[src/rtl/dmem_ctrl.sv]
`default_nettype none
// dmem_ctrl: two-requester front end for a 32-bit word memory with sub-word load extension and RMW stores.
// Define DMEM_CTRL_RR_EN for round-robin arbitration; fixed priority (FIXED_PRIO) otherwise.
module dmem_ctrl #(
  parameter int ADDR_W     = 11,
  parameter int FIXED_PRIO = 0
) (
  input  logic              clk_i,
  input  logic              rst_ni,
  input  logic              r0_req_i,
  input  logic              r0_we_i,
  input  logic [1:0]        r0_size_i,
  input  logic              r0_unsigned_i,
  input  logic [ADDR_W-1:0] r0_addr_i,
  input  logic [31:0]       r0_wdata_i,
  output logic              r0_gnt_o,
  output logic              r0_rvalid_o,
  output logic [31:0]       r0_rdata_o,
  output logic              r0_err_o,
  input  logic              r1_req_i,
  input  logic              r1_we_i,
  input  logic [1:0]        r1_size_i,
  input  logic              r1_unsigned_i,
  input  logic [ADDR_W-1:0] r1_addr_i,
  input  logic [31:0]       r1_wdata_i,
  output logic              r1_gnt_o,
  output logic              r1_rvalid_o,
  output logic [31:0]       r1_rdata_o,
  output logic              r1_err_o,
  output logic              mem_st_en_o,
  output logic [ADDR_W-1:0] mem_addr_o,
  output logic [31:0]       mem_st_data_o,
  input  logic [31:0]       mem_ld_data_i
);

  typedef enum logic [0:0] {ST_IDLE = 1'b0, ST_RMW_WR = 1'b1} state_e;

  state_e            state_q, state_d;
  logic              owner_q, owner_d;
  logic [ADDR_W-1:0] rmw_addr_q, rmw_addr_d;
  logic [31:0]       merged_q, merged_d;
  logic [1:0]        rvalid_q, rvalid_d;
  logic [31:0]       rdata_q, rdata_d;
  logic              err_q, err_d;
`ifdef DMEM_CTRL_RR_EN
  logic              rr_q, rr_d;
`endif

  logic              any_req, win;
  logic              sel_we, sel_uns;
  logic [1:0]        sel_size, off;
  logic [ADDR_W-1:0] sel_addr, word_addr;
  logic [31:0]       sel_wdata, shifted, ld_ext, lane_mask, merged_word;
  logic [4:0]        shamt;
  logic              misaligned, word_store, sub_store;

  // Grants are only possible in IDLE and never while reset is held.
  always_comb begin
    any_req = rst_ni && (state_q == ST_IDLE) && (r0_req_i || r1_req_i);
    if (r0_req_i && r1_req_i) begin
`ifdef DMEM_CTRL_RR_EN
      win = rr_q;
`else
      win = (FIXED_PRIO != 0);
`endif
    end else begin
      win = r1_req_i;
    end
  end

  assign r0_gnt_o = any_req && !win;
  assign r1_gnt_o = any_req && win;

  always_comb begin
    sel_we    = win ? r1_we_i       : r0_we_i;
    sel_uns   = win ? r1_unsigned_i : r0_unsigned_i;
    sel_size  = win ? r1_size_i     : r0_size_i;
    sel_addr  = win ? r1_addr_i     : r0_addr_i;
    sel_wdata = win ? r1_wdata_i    : r0_wdata_i;
    off       = sel_addr[1:0];
    shamt     = {off, 3'b000};
    word_addr = {sel_addr[ADDR_W-1:2], 2'b00};

    misaligned = (sel_size == 2'd3) || (sel_size == 2'd1 && off[0]) ||
                 (sel_size == 2'd2 && off != 2'd0);
    word_store = sel_we && !misaligned && (sel_size == 2'd2);
    sub_store  = sel_we && !misaligned && (sel_size != 2'd2);

    shifted = mem_ld_data_i >> shamt;
    case (sel_size)
      2'd0:    ld_ext = {{24{~sel_uns & shifted[7]}}, shifted[7:0]};
      2'd1:    ld_ext = {{16{~sel_uns & shifted[15]}}, shifted[15:0]};
      default: ld_ext = shifted;
    endcase

    lane_mask   = ((sel_size == 2'd0) ? 32'h0000_00FF : 32'h0000_FFFF) << shamt;
    merged_word = (mem_ld_data_i & ~lane_mask) | ((sel_wdata << shamt) & lane_mask);
  end

  always_comb begin
    mem_st_en_o   = 1'b0;
    mem_addr_o    = word_addr;
    mem_st_data_o = sel_wdata;
    if (state_q == ST_RMW_WR) begin
      mem_st_en_o   = 1'b1;
      mem_addr_o    = rmw_addr_q;
      mem_st_data_o = merged_q;
    end else if (any_req && word_store) begin
      mem_st_en_o = 1'b1;
    end
  end

  always_comb begin
    state_d    = state_q;
    owner_d    = owner_q;
    rmw_addr_d = rmw_addr_q;
    merged_d   = merged_q;
    rvalid_d   = 2'b00;
    rdata_d    = 32'h0;
    err_d      = 1'b0;
`ifdef DMEM_CTRL_RR_EN
    rr_d       = rr_q;
`endif
    if (state_q == ST_RMW_WR) begin
      state_d           = ST_IDLE;
      rvalid_d[owner_q] = 1'b1;
    end else if (any_req) begin
`ifdef DMEM_CTRL_RR_EN
      rr_d = ~win;
`endif
      if (misaligned) begin
        rvalid_d[win] = 1'b1;
        err_d         = 1'b1;
      end else if (sub_store) begin
        // Old word is sampled this edge; the merged word is written next cycle.
        state_d    = ST_RMW_WR;
        owner_d    = win;
        rmw_addr_d = word_addr;
        merged_d   = merged_word;
      end else begin
        rvalid_d[win] = 1'b1;
        if (!sel_we) rdata_d = ld_ext;
      end
    end
  end

  always_ff @(posedge clk_i or negedge rst_ni) begin
    if (!rst_ni) begin
      state_q    <= ST_IDLE;
      owner_q    <= 1'b0;
      rmw_addr_q <= '0;
      merged_q   <= 32'h0;
      rvalid_q   <= 2'b00;
      rdata_q    <= 32'h0;
      err_q      <= 1'b0;
`ifdef DMEM_CTRL_RR_EN
      rr_q       <= 1'b0;
`endif
    end else begin
      state_q    <= state_d;
      owner_q    <= owner_d;
      rmw_addr_q <= rmw_addr_d;
      merged_q   <= merged_d;
      rvalid_q   <= rvalid_d;
      rdata_q    <= rdata_d;
      err_q      <= err_d;
`ifdef DMEM_CTRL_RR_EN
      rr_q       <= rr_d;
`endif
    end
  end

  assign r0_rvalid_o = rvalid_q[0];
  assign r1_rvalid_o = rvalid_q[1];
  assign r0_rdata_o  = rvalid_q[0] ? rdata_q : 32'h0;
  assign r1_rdata_o  = rvalid_q[1] ? rdata_q : 32'h0;
  assign r0_err_o    = rvalid_q[0] & err_q;
  assign r1_err_o    = rvalid_q[1] & err_q;

endmodule
`default_nettype wire

[config.mk]
export PLATFORM = ihp-sg13g2
export DESIGN_NAME = dmem_ctrl
export DESIGN_NICKNAME = d
export VERILOG_FILES = /design/src/rtl/dmem_ctrl.sv
export SDC_FILE = /design/constraint.sdc
export NUM_CORES = 1
export LEC_CHECK = 0
export BUFFER_PORTS_ARGS = -buffer_cell sg13g2_buf_2
export CORE_MARGIN = 20
export CORE_UTILIZATION = 57
export CTS_BUF_LIST = sg13g2_buf_8
export DETAILED_ROUTE_END_ITERATION = 10
export PLACE_DENSITY = 0.89
export SLEW_MARGIN = 10
export SYNTH_ARGS = -nofsm -noshare
export SYNTH_HDL_FRONTEND = slang
export SYNTH_SLANG_ARGS = --single-unit
[constraint.sdc]
create_clock -name clk_i -period 3.45 [get_ports clk_i]
set_clock_uncertainty 0.2 [all_clocks]
set_input_delay 0.1725 -clock clk_i [delete_from_list [all_inputs] [get_ports clk_i]]
set_output_delay 0.1725 -clock clk_i [all_outputs]
set_load 0.005 [all_outputs]
-- Word level (Yosys, flattened, before mapping)
Cells that the tools add are included.
- register bits after elaboration: 78
- memories: 0
- bits in read-only memories: 0
- bits in latches: 0
- RAM bits: 0
- logic and storage cells: 84
- reduce and logical (&&, ||, !) cells: 21
- order comparisons: 4
- equality and inequality tests: 4
- shift operators: 3
- divide/modulo/power cells: 0
- bitwise logic cells: 11
- $mul: 0
- add/subtract/negate cells: 0
- mux-type cells: 34
- operators by type and width (operator ; number):
    32-bit two-way mux ; 9
    32-bit bitwise AND ; 2
    32-bit one-hot mux with 2 select lines ; 1
    32-bit NOT ; 1
    32-bit bitwise OR ; 1
    16-bit by 5-bit << shifter with 32-bit output ; 1
    32-bit by 5-bit << shifter with 32-bit output ; 1
    32-bit by 5-bit right shift with 32-bit output ; 1
    11-bit two-way mux ; 2
    16-bit two-way mux ; 1
    1-bit two-way mux ; 14
    1-bit logical AND ; 13
    2-bit two-way mux ; 5
    1-bit bitwise AND ; 4
    2-bit == test (second input constant) ; 2
    1-bit by 2-bit less-than comparator with 1-bit output (second input constant) ; 2
    4-bit AND reduction ; 1
    1-bit logical OR ; 3
    1-bit NOT ; 3
    1-bit demux with 1-bit select ; 2
    2-bit by 1-bit == test with 1-bit output (second input constant) ; 1
    1-bit greater-or-equal comparator (second input constant) ; 2
    1-bit zero test ; 2
    2-bit zero test ; 1
    2 further kinds ; 2

-- Longest topological paths before layout
Gate-level depths: netlist (run 1).
- word-level depth: 14
- depth in mapped cells: 10
- depth with buffers taken out: 5

-- Worst setup path before layout (run 1)
No wires, ideal clock.
- path type: input -> register
- from: input r0_req_i
- to: register merged_q[27]
- slack: 1977 ps
- path buffers: 4
- required time: 3128 ps
- cell stages on the path: 9
- setup time: 122 ps
- data arrival time: 1151 ps
- cell sequence: buf_8 > nand2b_2 > buf_8 > mux2_1 > buf_8 > o21ai_1 > buf_8 > mux2_1 > mux2_1
- cells in the longest elaborated chain, start to end: 11
- elaborated cells between the ends (all ways): 30
- ends and longest elaborated chain (item ; RTL line ; text):
    start, declared ; 10 ; input logic r0_req_i,
    branches (longest 11 deep; another with 16-bit by 5-bit << shifter with 32-bit output) ; - ;
    end signal, assigned ; 163 ; merged_q <= merged_d;
    end, declared ; 41 ; logic [31:0] merged_q, merged_d;
Parallel ways; which one is timed is not known.
A chain may end at the register's enable or synchronous reset.

-- Final worst setup path (run 1)
- from: input r1_req_i
- to: register rdata_q[4]
- cells in the longest elaborated chain, start to end: 14
- elaborated cells between the ends (all ways): 26
- ends and longest elaborated chain (item ; RTL line ; text):
    start, declared ; 20 ; input logic r1_req_i,
    branches (longest 12 deep; another with 32-bit by 5-bit right shift with 32-bit output) ; - ;
    32-bit two-way mux (*) ; 127 ; end else if (any_req) begin
    32-bit two-way mux (*) ; 124 ; if (state_q == ST_RMW_WR) begin
    via rdata_d[4] ; 43 ; logic [31:0] rdata_q, rdata_d;
    end signal, assigned ; 165 ; rdata_q <= rdata_d;
    end, declared ; 43 ;
Mark *: on every way through the listed nets, which the timed path passes.

==> results of run 1 <==
layout make-up:
class / count / area (µm²)
clock buffer: 17 / 401.0
clock inverter: 2 / 10.89
fill: 789 / 4852
inverter: 24 / 136.1
multi-input combinational: 468 / 6007
sequential: 78 / 3821
tie: 2 / 14.52
timing repair buffer: 322 / 2856
per-stage QoR:
stage               util [%]  worst slack (ps)  cell area, µm²  hold slack (ps)  total power (µW)
finish                 73.19              1295           13250            27.85              2631
CTS                    73.10              1375           13230            6.470              2626
global route           73.19              1282           13250            15.06              2714
floorplan                  -              1977           10730            69.51              1830
global placement       70.11              1280           12690            100.3              2000
detailed placement     70.11              1138           12690            109.0              2029
synthesized netlist by cell type, types with 4 or more instances:
cell / instances / area (µm²)
buf_4: 6 / 87.09
mux2_1: 179 / 3248
nor2b_1: 4 / 36.29
o21ai_1: 22 / 199.6
nand3_1: 4 / 36.29
and2_1: 70 / 635.0
nand2b_1: 13 / 117.9
a21oi_2: 10 / 145.2
dfrbpq_1: 78 / 3821
a22oi_1: 18 / 195.3
or2_1: 4 / 36.29
or3_1: 11 / 139.7
buf_2: 20 / 181.4
nand2_1: 22 / 159.7
inv_1: 23 / 125.2
a21oi_1: 43 / 390.1
buf_1: 21 / 152.4
nor2_1: 39 / 283.0
buf_8: 12 / 283.0
nor3_1: 14 / 127.0
worst reg2reg max path: cells and delay by family, from the launching register on:
family / cells / stage delay, ps
buffers and inverters: 3 / 580
AOI/OAI and AO/OA: 1 / 110
DFF: 1 / 190
and+or+nand+nor: 2 / 270
muxes: 1 / 220
report_power, final:
| group | switching (µW) | internal (µW) | total (µW) |
|---|---|---|---|
| Clock | 232 | 360 | 592 |
| Sequential | 61.3 | 1440 | 1500 |
| Combinational | 254 | 285 | 539 |
registers in the layout, indices dropped and copies added, names as in the netlist:
signal	count
merged_q	32
rdata_q	32
rmw_addr_q	9
rvalid_q	2
err_q	1
owner_q	1
state_q	1
layer usage:
| metal | part of all wire [%] | routed length [µm] | GRT usage, % | vias to the layer above |
|---|---|---|---|---|
| Metal3 | 41 | 12470 | 17.88 | 319 |
| Metal5 | 0.18 | 55 | 0.06777 | - |
| Metal4 | 6.2 | 1879 | 0.5683 | 6 |
| Metal1 | - | - | - | 2804 |
| Metal2 | 53 | 16130 | 34.61 | 2810 |
cells by family after synthesis:
kind of cell / share of synthesized area, %
AOI/OAI and AO/OA: 9.048
buffers and inverters: 8.259
DFF: 35.64
muxes: 31.19
other: 0.06770
and+or+nand+nor: 15.79
worst min path at each step:
| stage | from | to | slack, ps | cells past startpoint |
|---|---|---|---|---|
| floorplan | rst_ni | err_q | 70 | 0 |
| global placement | owner_q | owner_q | 100 | 2 |
| detailed placement | owner_q | owner_q | 110 | 2 |
| CTS | r0_we_i | rvalid_q[0] | 6 | 3 |
| global route | mem_ld_data_i[5] | merged_q[5] | 20 | 3 |
| finish | mem_ld_data_i[31] | rdata_q[31] | 30 | 3 |
timing repair:
item	in CTS	in global routing
setup endpoints to repair	0	0
hold buffers	8	1
resized for setup	0	0
endpoints found under the hold margin	8	1
==> impl_metrics.yaml, run 1 <==
critical_path:
  cp_data_required_time_ps: 3320
  reg2reg_slack_ps: 1750
  crit_type: "primary input to flip-flop"
  crit_buf_inv: 6
  cp_slowest_stage_delay_ps: 250
  worstReg2RegEnd: "merged_q[9]"
  cp_max_fo: 8
  worstSetupStartpointType: "primary input"
  crit_cells: 11
  r2r_start: "state_q"
  critPathCapture: "rdata_q[4]"
  endpoint_kind: "flip-flop"
  crit_family: "buffers and inverters"
  startpoint: "r1_req_i"
  critPathArrivalTime_ps: 2030
  cp_cell_sequence: "buf_2 -> nor2b_2 -> buf_1 -> mux2_1 -> buf_1 -> buf_1 -> buf_1 -> buf_1 -> mux2_1 -> nor2_1 -> nor3_1"
  rr_worst_depth: 7
  cpMaxStageDelayCell: "buf_1"
  crit_top_cell: "buf_1"
timing:
  drv_fanout: 1
  slew-limit-headroom_pct: 74.99
  fin_crit_sh_pct: 62.48
  maxSlewViolCount: 0
  period_minus_slack_ps: 2155
  hold_violations: 0
  final.setup.tns_ps: 0
  max_slew.worst_pin.slew_ps: 627.2
  grt_setup_unrepaired: "false"
  fmax_ghz: 0.4639
  setup_viol: 0
detailed_routing:
  drt_iter0_drc: 440
  wl_um: 30530
  vias: 5939
  vias_per_cell: 6.505
  drt-pass1-iter-count: 5
  wire_per_inst_um: 33.44
  ant_nets: 0
  drc_errors: 0
layout:
  area_growth_pct: 23.56
  final_cells: 913
  diodes: 0
  final_cell_mix: "buf_2 (241), mux2_1 (179), dfrbpq_1 (78), buf_1 (72), and2_1 (70)"
  nets: 1043
  layout_commonest_cell: "buf_2"
  layout-drive-gt1-share_pct: 30.12
placement:
  dpl.hpwl_um: 25930
  dpl.cell_count: 885
  port_buffers: 241
  gp_congestion: 0.5787
floorplan:
  die_y_um: 177.1
  die_area_mm2: 0.03138
  core_mm2: 0.01810
  die_x_um: 177.1
  num_rows: 35
  io_pins: 244
  start_util_pct: 59.24
  taps: 0
clock_tree:
  clockBufferDepth: 2
  cts-root-buf: "buf_8"
  cts_buffers: 17
  clkTransAtPathRegs_ps: 30
  htreeDepth: 4
  cts.sinks: 78
  post_cts.repair.setup_buffers: 0
  clock_latency_ps: 230
  cts_tree: "built"
yosys:
  syn_area_mm2: 0.01072
  yosysSeqAreaShare_pct: 35.64
  yosysWarnings: 1
  synth.avg_cell_area_um2: 16.99
  synth_flop_cell: "dfrbpq_1"
  ys_ff_latch: 78
  synth.distinct_cells: 34
  syn_inst: 631
pwr:
  p_per_area_mw_per_mm2: 198.6
  irDropWorstVdd_uv: 2660
  p_leak_uw: 0.4077
global_routing:
  grt_usage_pct: 12.75
  grt_pass1_vias: 5870
  overflow: 0
  grt_pass1_wl_um: 44200
  grt_max_degree: 17
  antenna_found_initial: 0
worst_hold_path:
  hold_class: "primary input to flip-flop"
run_status:
  violations: "fanout limit"
  outcome: "finished, violations left"
job:
  maxCapViolCount: 0
(Power assumes the default switching activity.)
==> run 2, diff against run 1 <==
Settings changed: CORE_UTILIZATION 57 to 48, PLACE_DENSITY 0.89 to 0.8.
Clock period 3.45 ns to 1.8 ns, I/O delays scaled along.
==> run 2 against run 1 <==
Effect of this change:
- combinational power up 100%
- hold slack better by 7.8 ps
- final area up 6.8%
- the flow still finishes with violations (fanout limit)
- largest power group unchanged
- die area up 14%
- sequential cell count unchanged
- critical path type unchanged
- worst setup slack worse by 1200 ps
==> impl_metrics.yaml, run 2 (synthesis gave the netlist of run 1 again) <==
run_status:
  outcome: "finished, violations left"
  violations: "fanout limit"
critical_path:
  cp_data_required_time_ps: 1710
  reg2reg_slack_ps: 410
  cp_max_fo: 8
  worstSetupStartpointType: "primary input"
  cpMaxStageDelayCell: "dlygate4sd3_1"
  critPathArrivalTime_ps: 1640
  endpoint_kind: "flip-flop"
  worstReg2RegEnd: "rdata_q[3]"
  startpoint: "r1_req_i"
  cp_cell_sequence: "buf_2 -> nor2b_2 -> buf_1 -> buf_1 -> buf_2 -> mux2_1 -> dlygate4sd3_1 -> mux2_1"
  r2r_start: "state_q"
  rr_worst_depth: 5
  crit_type: "primary input to flip-flop"
  cp_slowest_stage_delay_ps: 420
detailed_routing:
  vias: 5926
  wl_um: 30490
  wl_metal4_um: 1339
  vias_per_cell: 6.084
  wl_metal2_um: 16150
  drt-pass1-iter-count: 5
  ant_nets: 0
  drc_errors: 0
  drt_iter0_drc: 383
  wire_per_inst_um: 31.30
  wl_metal3_um: 12980
floorplan:
  die_y_um: 189.5
  core_mm2: 0.02144
  num_rows: 38
  die_x_um: 189.5
  die_area_mm2: 0.03589
  io_pins: 244
  taps: 0
  start_util_pct: 50.00
pwr:
  p_leak_uw: 0.5702
  p_per_area_mw_per_mm2: 361.3
  irDropWorstVdd_uv: 8519
timing:
  slew-limit-headroom_pct: 89.24
  max_slew.worst_pin.slew_ps: 269.7
  hold_violations: 0
  fin_crit_sh_pct: 96.13
  fmax_ghz: 0.5779
  setup_viol: 0
  drv_fanout: 1
  period_minus_slack_ps: 1730
  grt_setup_unrepaired: "false"
  maxSlewViolCount: 0
  final.setup.tns_ps: 0
job:
  maxCapViolCount: 0
clock_tree:
  cts_buffers: 17
  cts_tree: "built"
  clock_latency_ps: 220
  post_cts.repair.setup_buffers: 0
  clkTransAtPathRegs_ps: 30
  cts-root-buf: "buf_8"
  cts.sinks: 78
  htreeDepth: 4
  clockBufferDepth: 2
layout:
  area_growth_pct: 31.92
  layout_commonest_cell: "buf_2"
  reg_top3: "merged_q: 32 flops, rdata_q: 32 flops, rmw_addr_q: 9 flops"
  n_fill_cell: 1044
  final_cells: 974
  diodes: 0
  nets: 1104
  final_cell_mix: "buf_2 (253), mux2_1 (179), dfrbpq_1 (78), buf_1 (73), and2_1 (70)"
  layout-drive-gt1-share_pct: 29.67
placement:
  dpl.hpwl_um: 25020
  dpl.cell_count: 900
  gp_congestion: 0.5900
  port_buffers: 241
global_routing:
  antenna_found_initial: 0
  grt_pass1_wl_um: 44730
  grt_pass1_vias: 6010
  grt_max_degree: 17
  grt_usage_pct: 11.09
  overflow: 0
worst_hold_path:
  holdPathStages: 4
  hold_end: "merged_q[7]"
  hold_class: "primary input to flip-flop"
  hp-start: "mem_ld_data_i[7]"
-- run 2: power by group --
part | internal, µW | switching [µW] | total [µW]
sequential | 2760 | 105 | 2860
combinational | 614 | 490 | 1100
clock | 689 | 453 | 1140
total | 4060 | 1050 | 5110
-- run 2: what timing repair did --
action                                  4_1_cts  5_1_grt
endpoints found under the setup margin        0        3
hold buffers                                 55        0
resized for setup                             0        1
hold endpoints to repair                     62        0
-- run 2: metrics by stage --
stage	utilization, %	hold WS, ps	total power (µW)	cell area, µm²	setup WS [ps]
final	65.96	35.70	5111	14140	69.66
after global routing	65.96	41.14	5294	14140	12.77
after CTS	65.95	17.61	5112	14140	79.34
after detailed placement	59.84	105.6	3890	12830	98.06
after global placement	59.84	87.97	3858	12830	135.4
after floorplan	-	-12.99	3507	10730	409.4
-- run 2: area by class of cell --
class | count | area (µm²) | area share (%)
clock inverter | 2 | 10.89 | 0.07697
tie | 2 | 14.52 | 0.1026
multi-input combinational | 468 | 6007 | 42.48
clock buffer | 17 | 401.0 | 2.835
sequential | 78 | 3821 | 27.02
timing repair buffer | 383 | 3752 | 26.53
inverter | 24 | 136.1 | 0.9622
-- run 2: how the worst max path moves through the flow --
stage	cells after the start	to	slack [ps]
global placement	8	rdata_q[30]	140
detailed placement	9	merged_q[18]	100
CTS	8	rmw_addr_q[7]	80
global route	8	rmw_addr_q[5]	10
floorplan	9	merged_q[27]	410
finish	8	rmw_addr_q[5]	70
-- run 2: worst max-delay path, delay by kind of cell --
| family | cells | cell delay [ps] |
|---|---|---|
| and+or+nand+nor | 1 | 160 |
| muxes | 2 | 350 |
| buffers and inverters | 5 | 1040 |
-- run 2: per-layer routing --
metal	share of wire (%)	up-vias	GRT usage, %
Metal4	4.4	2	0.1983
Metal3	43	217	16.67
Metal5	0.072	-	0
Metal2	53	2783	28.93
Metal1	-	2924	-
==> run 3, diff against run 2 <==
Settings changed: ABC_AREA set to 1, CORE_UTILIZATION 48 to 47, CTS_BUF_LIST sg13g2_buf_8 to not set, PLACE_DENSITY 0.8 to 0.79.
==> run 3 against run 2 <==
Effect of this change:
- the flow still finishes with violations (fanout limit)
- maximum frequency rose by 3.2%
- clock power rose by 67%
- cell count rose by 32%
- synthesized area fell by 1.6%
==> impl_metrics.yaml, run 3 <==
worst_hold_path:
  holdPathStages: 5
  hold_class: "primary input to flip-flop"
  hold_end: "err_q"
  hp-start: "r0_req_i"
timing:
  drv_fanout: 1
  hold_slack_ps: 27.87
  max_slew.worst_pin.slew_ps: 345.6
  fin_crit_sh_pct: 93.11
  hold_violations: 0
  slew-limit-headroom_pct: 86.22
  period_minus_slack_ps: 1676
  final.setup.tns_ps: 0
  maxSlewViolCount: 0
  setup_viol: 0
  fmax_ghz: 0.5967
  grt_setup_unrepaired: "false"
yosys:
  synth_most_common_cell: "nand2_1"
  synth_commonest_cells: "nand2_1 (307), inv_1 (115), nor2_1 (88)"
  yosysWarnings: 1
  synth.avg_cell_area_um2: 11.50
  synthTopCellsByArea: "dfrbpq_1 (36%), nand2_1 (21%), a21oi_1 (6.2%)"
  yosysSeqAreaShare_pct: 36.21
  yosysTopAreaCellShare_pct: 36.21
  synth_flop_cell: "dfrbpq_1"
  syn_area_mm2: 0.01055
  yosysTopAreaCell: "dfrbpq_1"
  synth.distinct_cells: 23
  syn_inst: 918
  ys_ff_latch: 78
detailed_routing:
  vias: 7090
  wire_per_inst_um: 24.73
  drt-pass1-iter-count: 5
  drt_iter0_drc: 453
  vias_per_cell: 5.530
  ant_nets: 0
  wl_um: 31700
  drc_errors: 0
critical_path:
  worstReg2RegEnd: "rmw_addr_q[4]"
  crit_type: "flip-flop to output port"
  cp_data_required_time_ps: 1510
  worstSetupStartpointType: "flip-flop"
  cp_max_fo: 8
  crit_buf_inv: 5
  crit_family: "buffers and inverters"
  startpoint: "state_q"
  r2r_start: "state_q"
  cpMaxStageDelayCell: "dfrbpq_1"
  cp_cell_sequence: "inv_2 -> buf_1 -> buf_1 -> buf_2 -> nand2_1 -> o21ai_1 -> buf_2"
  rr_worst_depth: 10
  reg2reg_slack_ps: 170
  critPathArrivalTime_ps: 1390
  endpoint_kind: "output port"
  cp_slowest_stage_delay_ps: 210
floorplan:
  die_x_um: 189.9
  taps: 0
  start_util_pct: 49.22
  num_rows: 38
  io_pins: 244
  die_area_mm2: 0.03604
  die_y_um: 189.9
  core_mm2: 0.02144
pwr:
  internal-power_uw: 4543
  clock_power_share_pct: 32.8
  irDropWorstVdd_uv: 11260
  switchingPower_uw: 1252
  p_per_area_mw_per_mm2: 391.5
  swShare_pct: 21.61
  power_frac_seq_pct: 48.8
  finalPower_uw: 5796
  power_frac_comb_pct: 18.4
  p_leak_uw: 0.5208
clock_tree:
  clkTransAtPathRegs_ps: 30
  cts_tree: "built"
  htreeDepth: 4
  clockBufferDepth: 2
  clock_latency_ps: 290
  cts-root-buf: "buf_8"
  cts.sinks: 78
  cts_buffers: 17
layout:
  layout-drive-gt1-share_pct: 22.62
  nets: 1412
  final_cell_mix: "nand2_1 (307), buf_2 (251), inv_1 (117), nor2_1 (88), buf_1 (88)"
  area_growth_pct: 40.28
  reg_top3: "merged_q: 32 flops, rdata_q: 32 flops, rmw_addr_q: 9 flops"
  n_fill_cell: 1088
  diodes: 0
  layout_commonest_cell: "nand2_1"
placement:
  port_buffers: 241
  dpl.hpwl_um: 25450
  gp_congestion: 0.5897
run_status:
  violations: "fanout limit"
  outcome: "finished, violations left"
global_routing:
  grt_pass1_vias: 6897
  grt_pass1_wl_um: 47200
  overflow: 0
  antenna_found_initial: 0
  grt_usage_pct: 11.53
  grt_max_degree: 17
job:
  maxCapViolCount: 0
run 3: power by group through the flow:
| stage | sequential [µW] | combinational [µW] | clock [µW] |
|---|---|---|---|
| after floorplan | 2800 | 567 | 0 |
| after global placement | 2840 | 931 | 0 |
| after detailed placement | 2840 | 955 | 0 |
| after CTS | 2830 | 1050 | 1920 |
| after global routing | 2850 | 1180 | 1980 |
| final | 2830 | 1070 | 1900 |
run 3: final cells by class:
type                       count  area (µm²)  area share, %
multi-input combinational    660        5570          37.62
sequential                    78        3821          25.81
timing repair buffer         404        3981          26.89
inverter                     119       658.6          4.449
clock inverter                 2       10.89        0.07353
tie                            2       14.52        0.09804
clock buffer                  17       749.3          5.061
run 3: repair_timing:
| item | CTS | global route |
|---|---|---|
| hold buffers | 57 | 0 |
| setup buffers | 0 | 1 |
| endpoints found under the hold margin | 77 | 0 |
| endpoints found under the setup margin | 0 | 12 |
| resized for setup | 0 | 3 |
run 3: stage by stage:
| stage | instances | cell area, µm² | setup WS (ps) | utilization, % |
|---|---|---|---|---|
| floorplan | 919 | 10560 | 388.8 | - |
| global placement | 1205 | 13090 | 117.4 | 61.07 |
| detailed placement | 1205 | 13090 | 91.63 | 61.07 |
| CTS | 1281 | 14790 | 96.19 | 68.95 |
| global route | 1282 | 14810 | 12.21 | 69.05 |
| finish | 1282 | 14810 | 124.0 | 69.05 |
run 3: worst max-delay path by stage:
stage               slack (ps)  depth (start not counted)             to
CTS                        100                         10  rmw_addr_q[5]
floorplan                  390                         11    rdata_q[21]
global route                10                          7  mem_addr_o[3]
finish                     120                          7  mem_addr_o[3]
detailed placement          90                         14   merged_q[12]
global placement           120                         14   merged_q[17]
run 3: layer usage:
metal	track usage [%]	up-vias	wire, µm
Metal2	29.92	3200	16520
Metal3	17.21	266	13130
Metal4	0.4946	7	1997
Metal1	-	3617	-
Metal5	0	-	48
run 3: cell families after synthesis:
group / Yosys count / synth area share [%]
other: 1 / 0.06877
DFF: 78 / 36.21
buffers and inverters: 179 / 10.95
AOI/OAI and AO/OA: 142 / 12.58
muxes: 26 / 4.470
and+or+nand+nor: 492 / 35.72
run 3: worst min-delay path: cells and delay by family:
family / cells / cell delay (ps)
buffers and inverters: 3 / 230
AOI/OAI and AO/OA: 1 / 100
and+or+nand+nor: 1 / 80
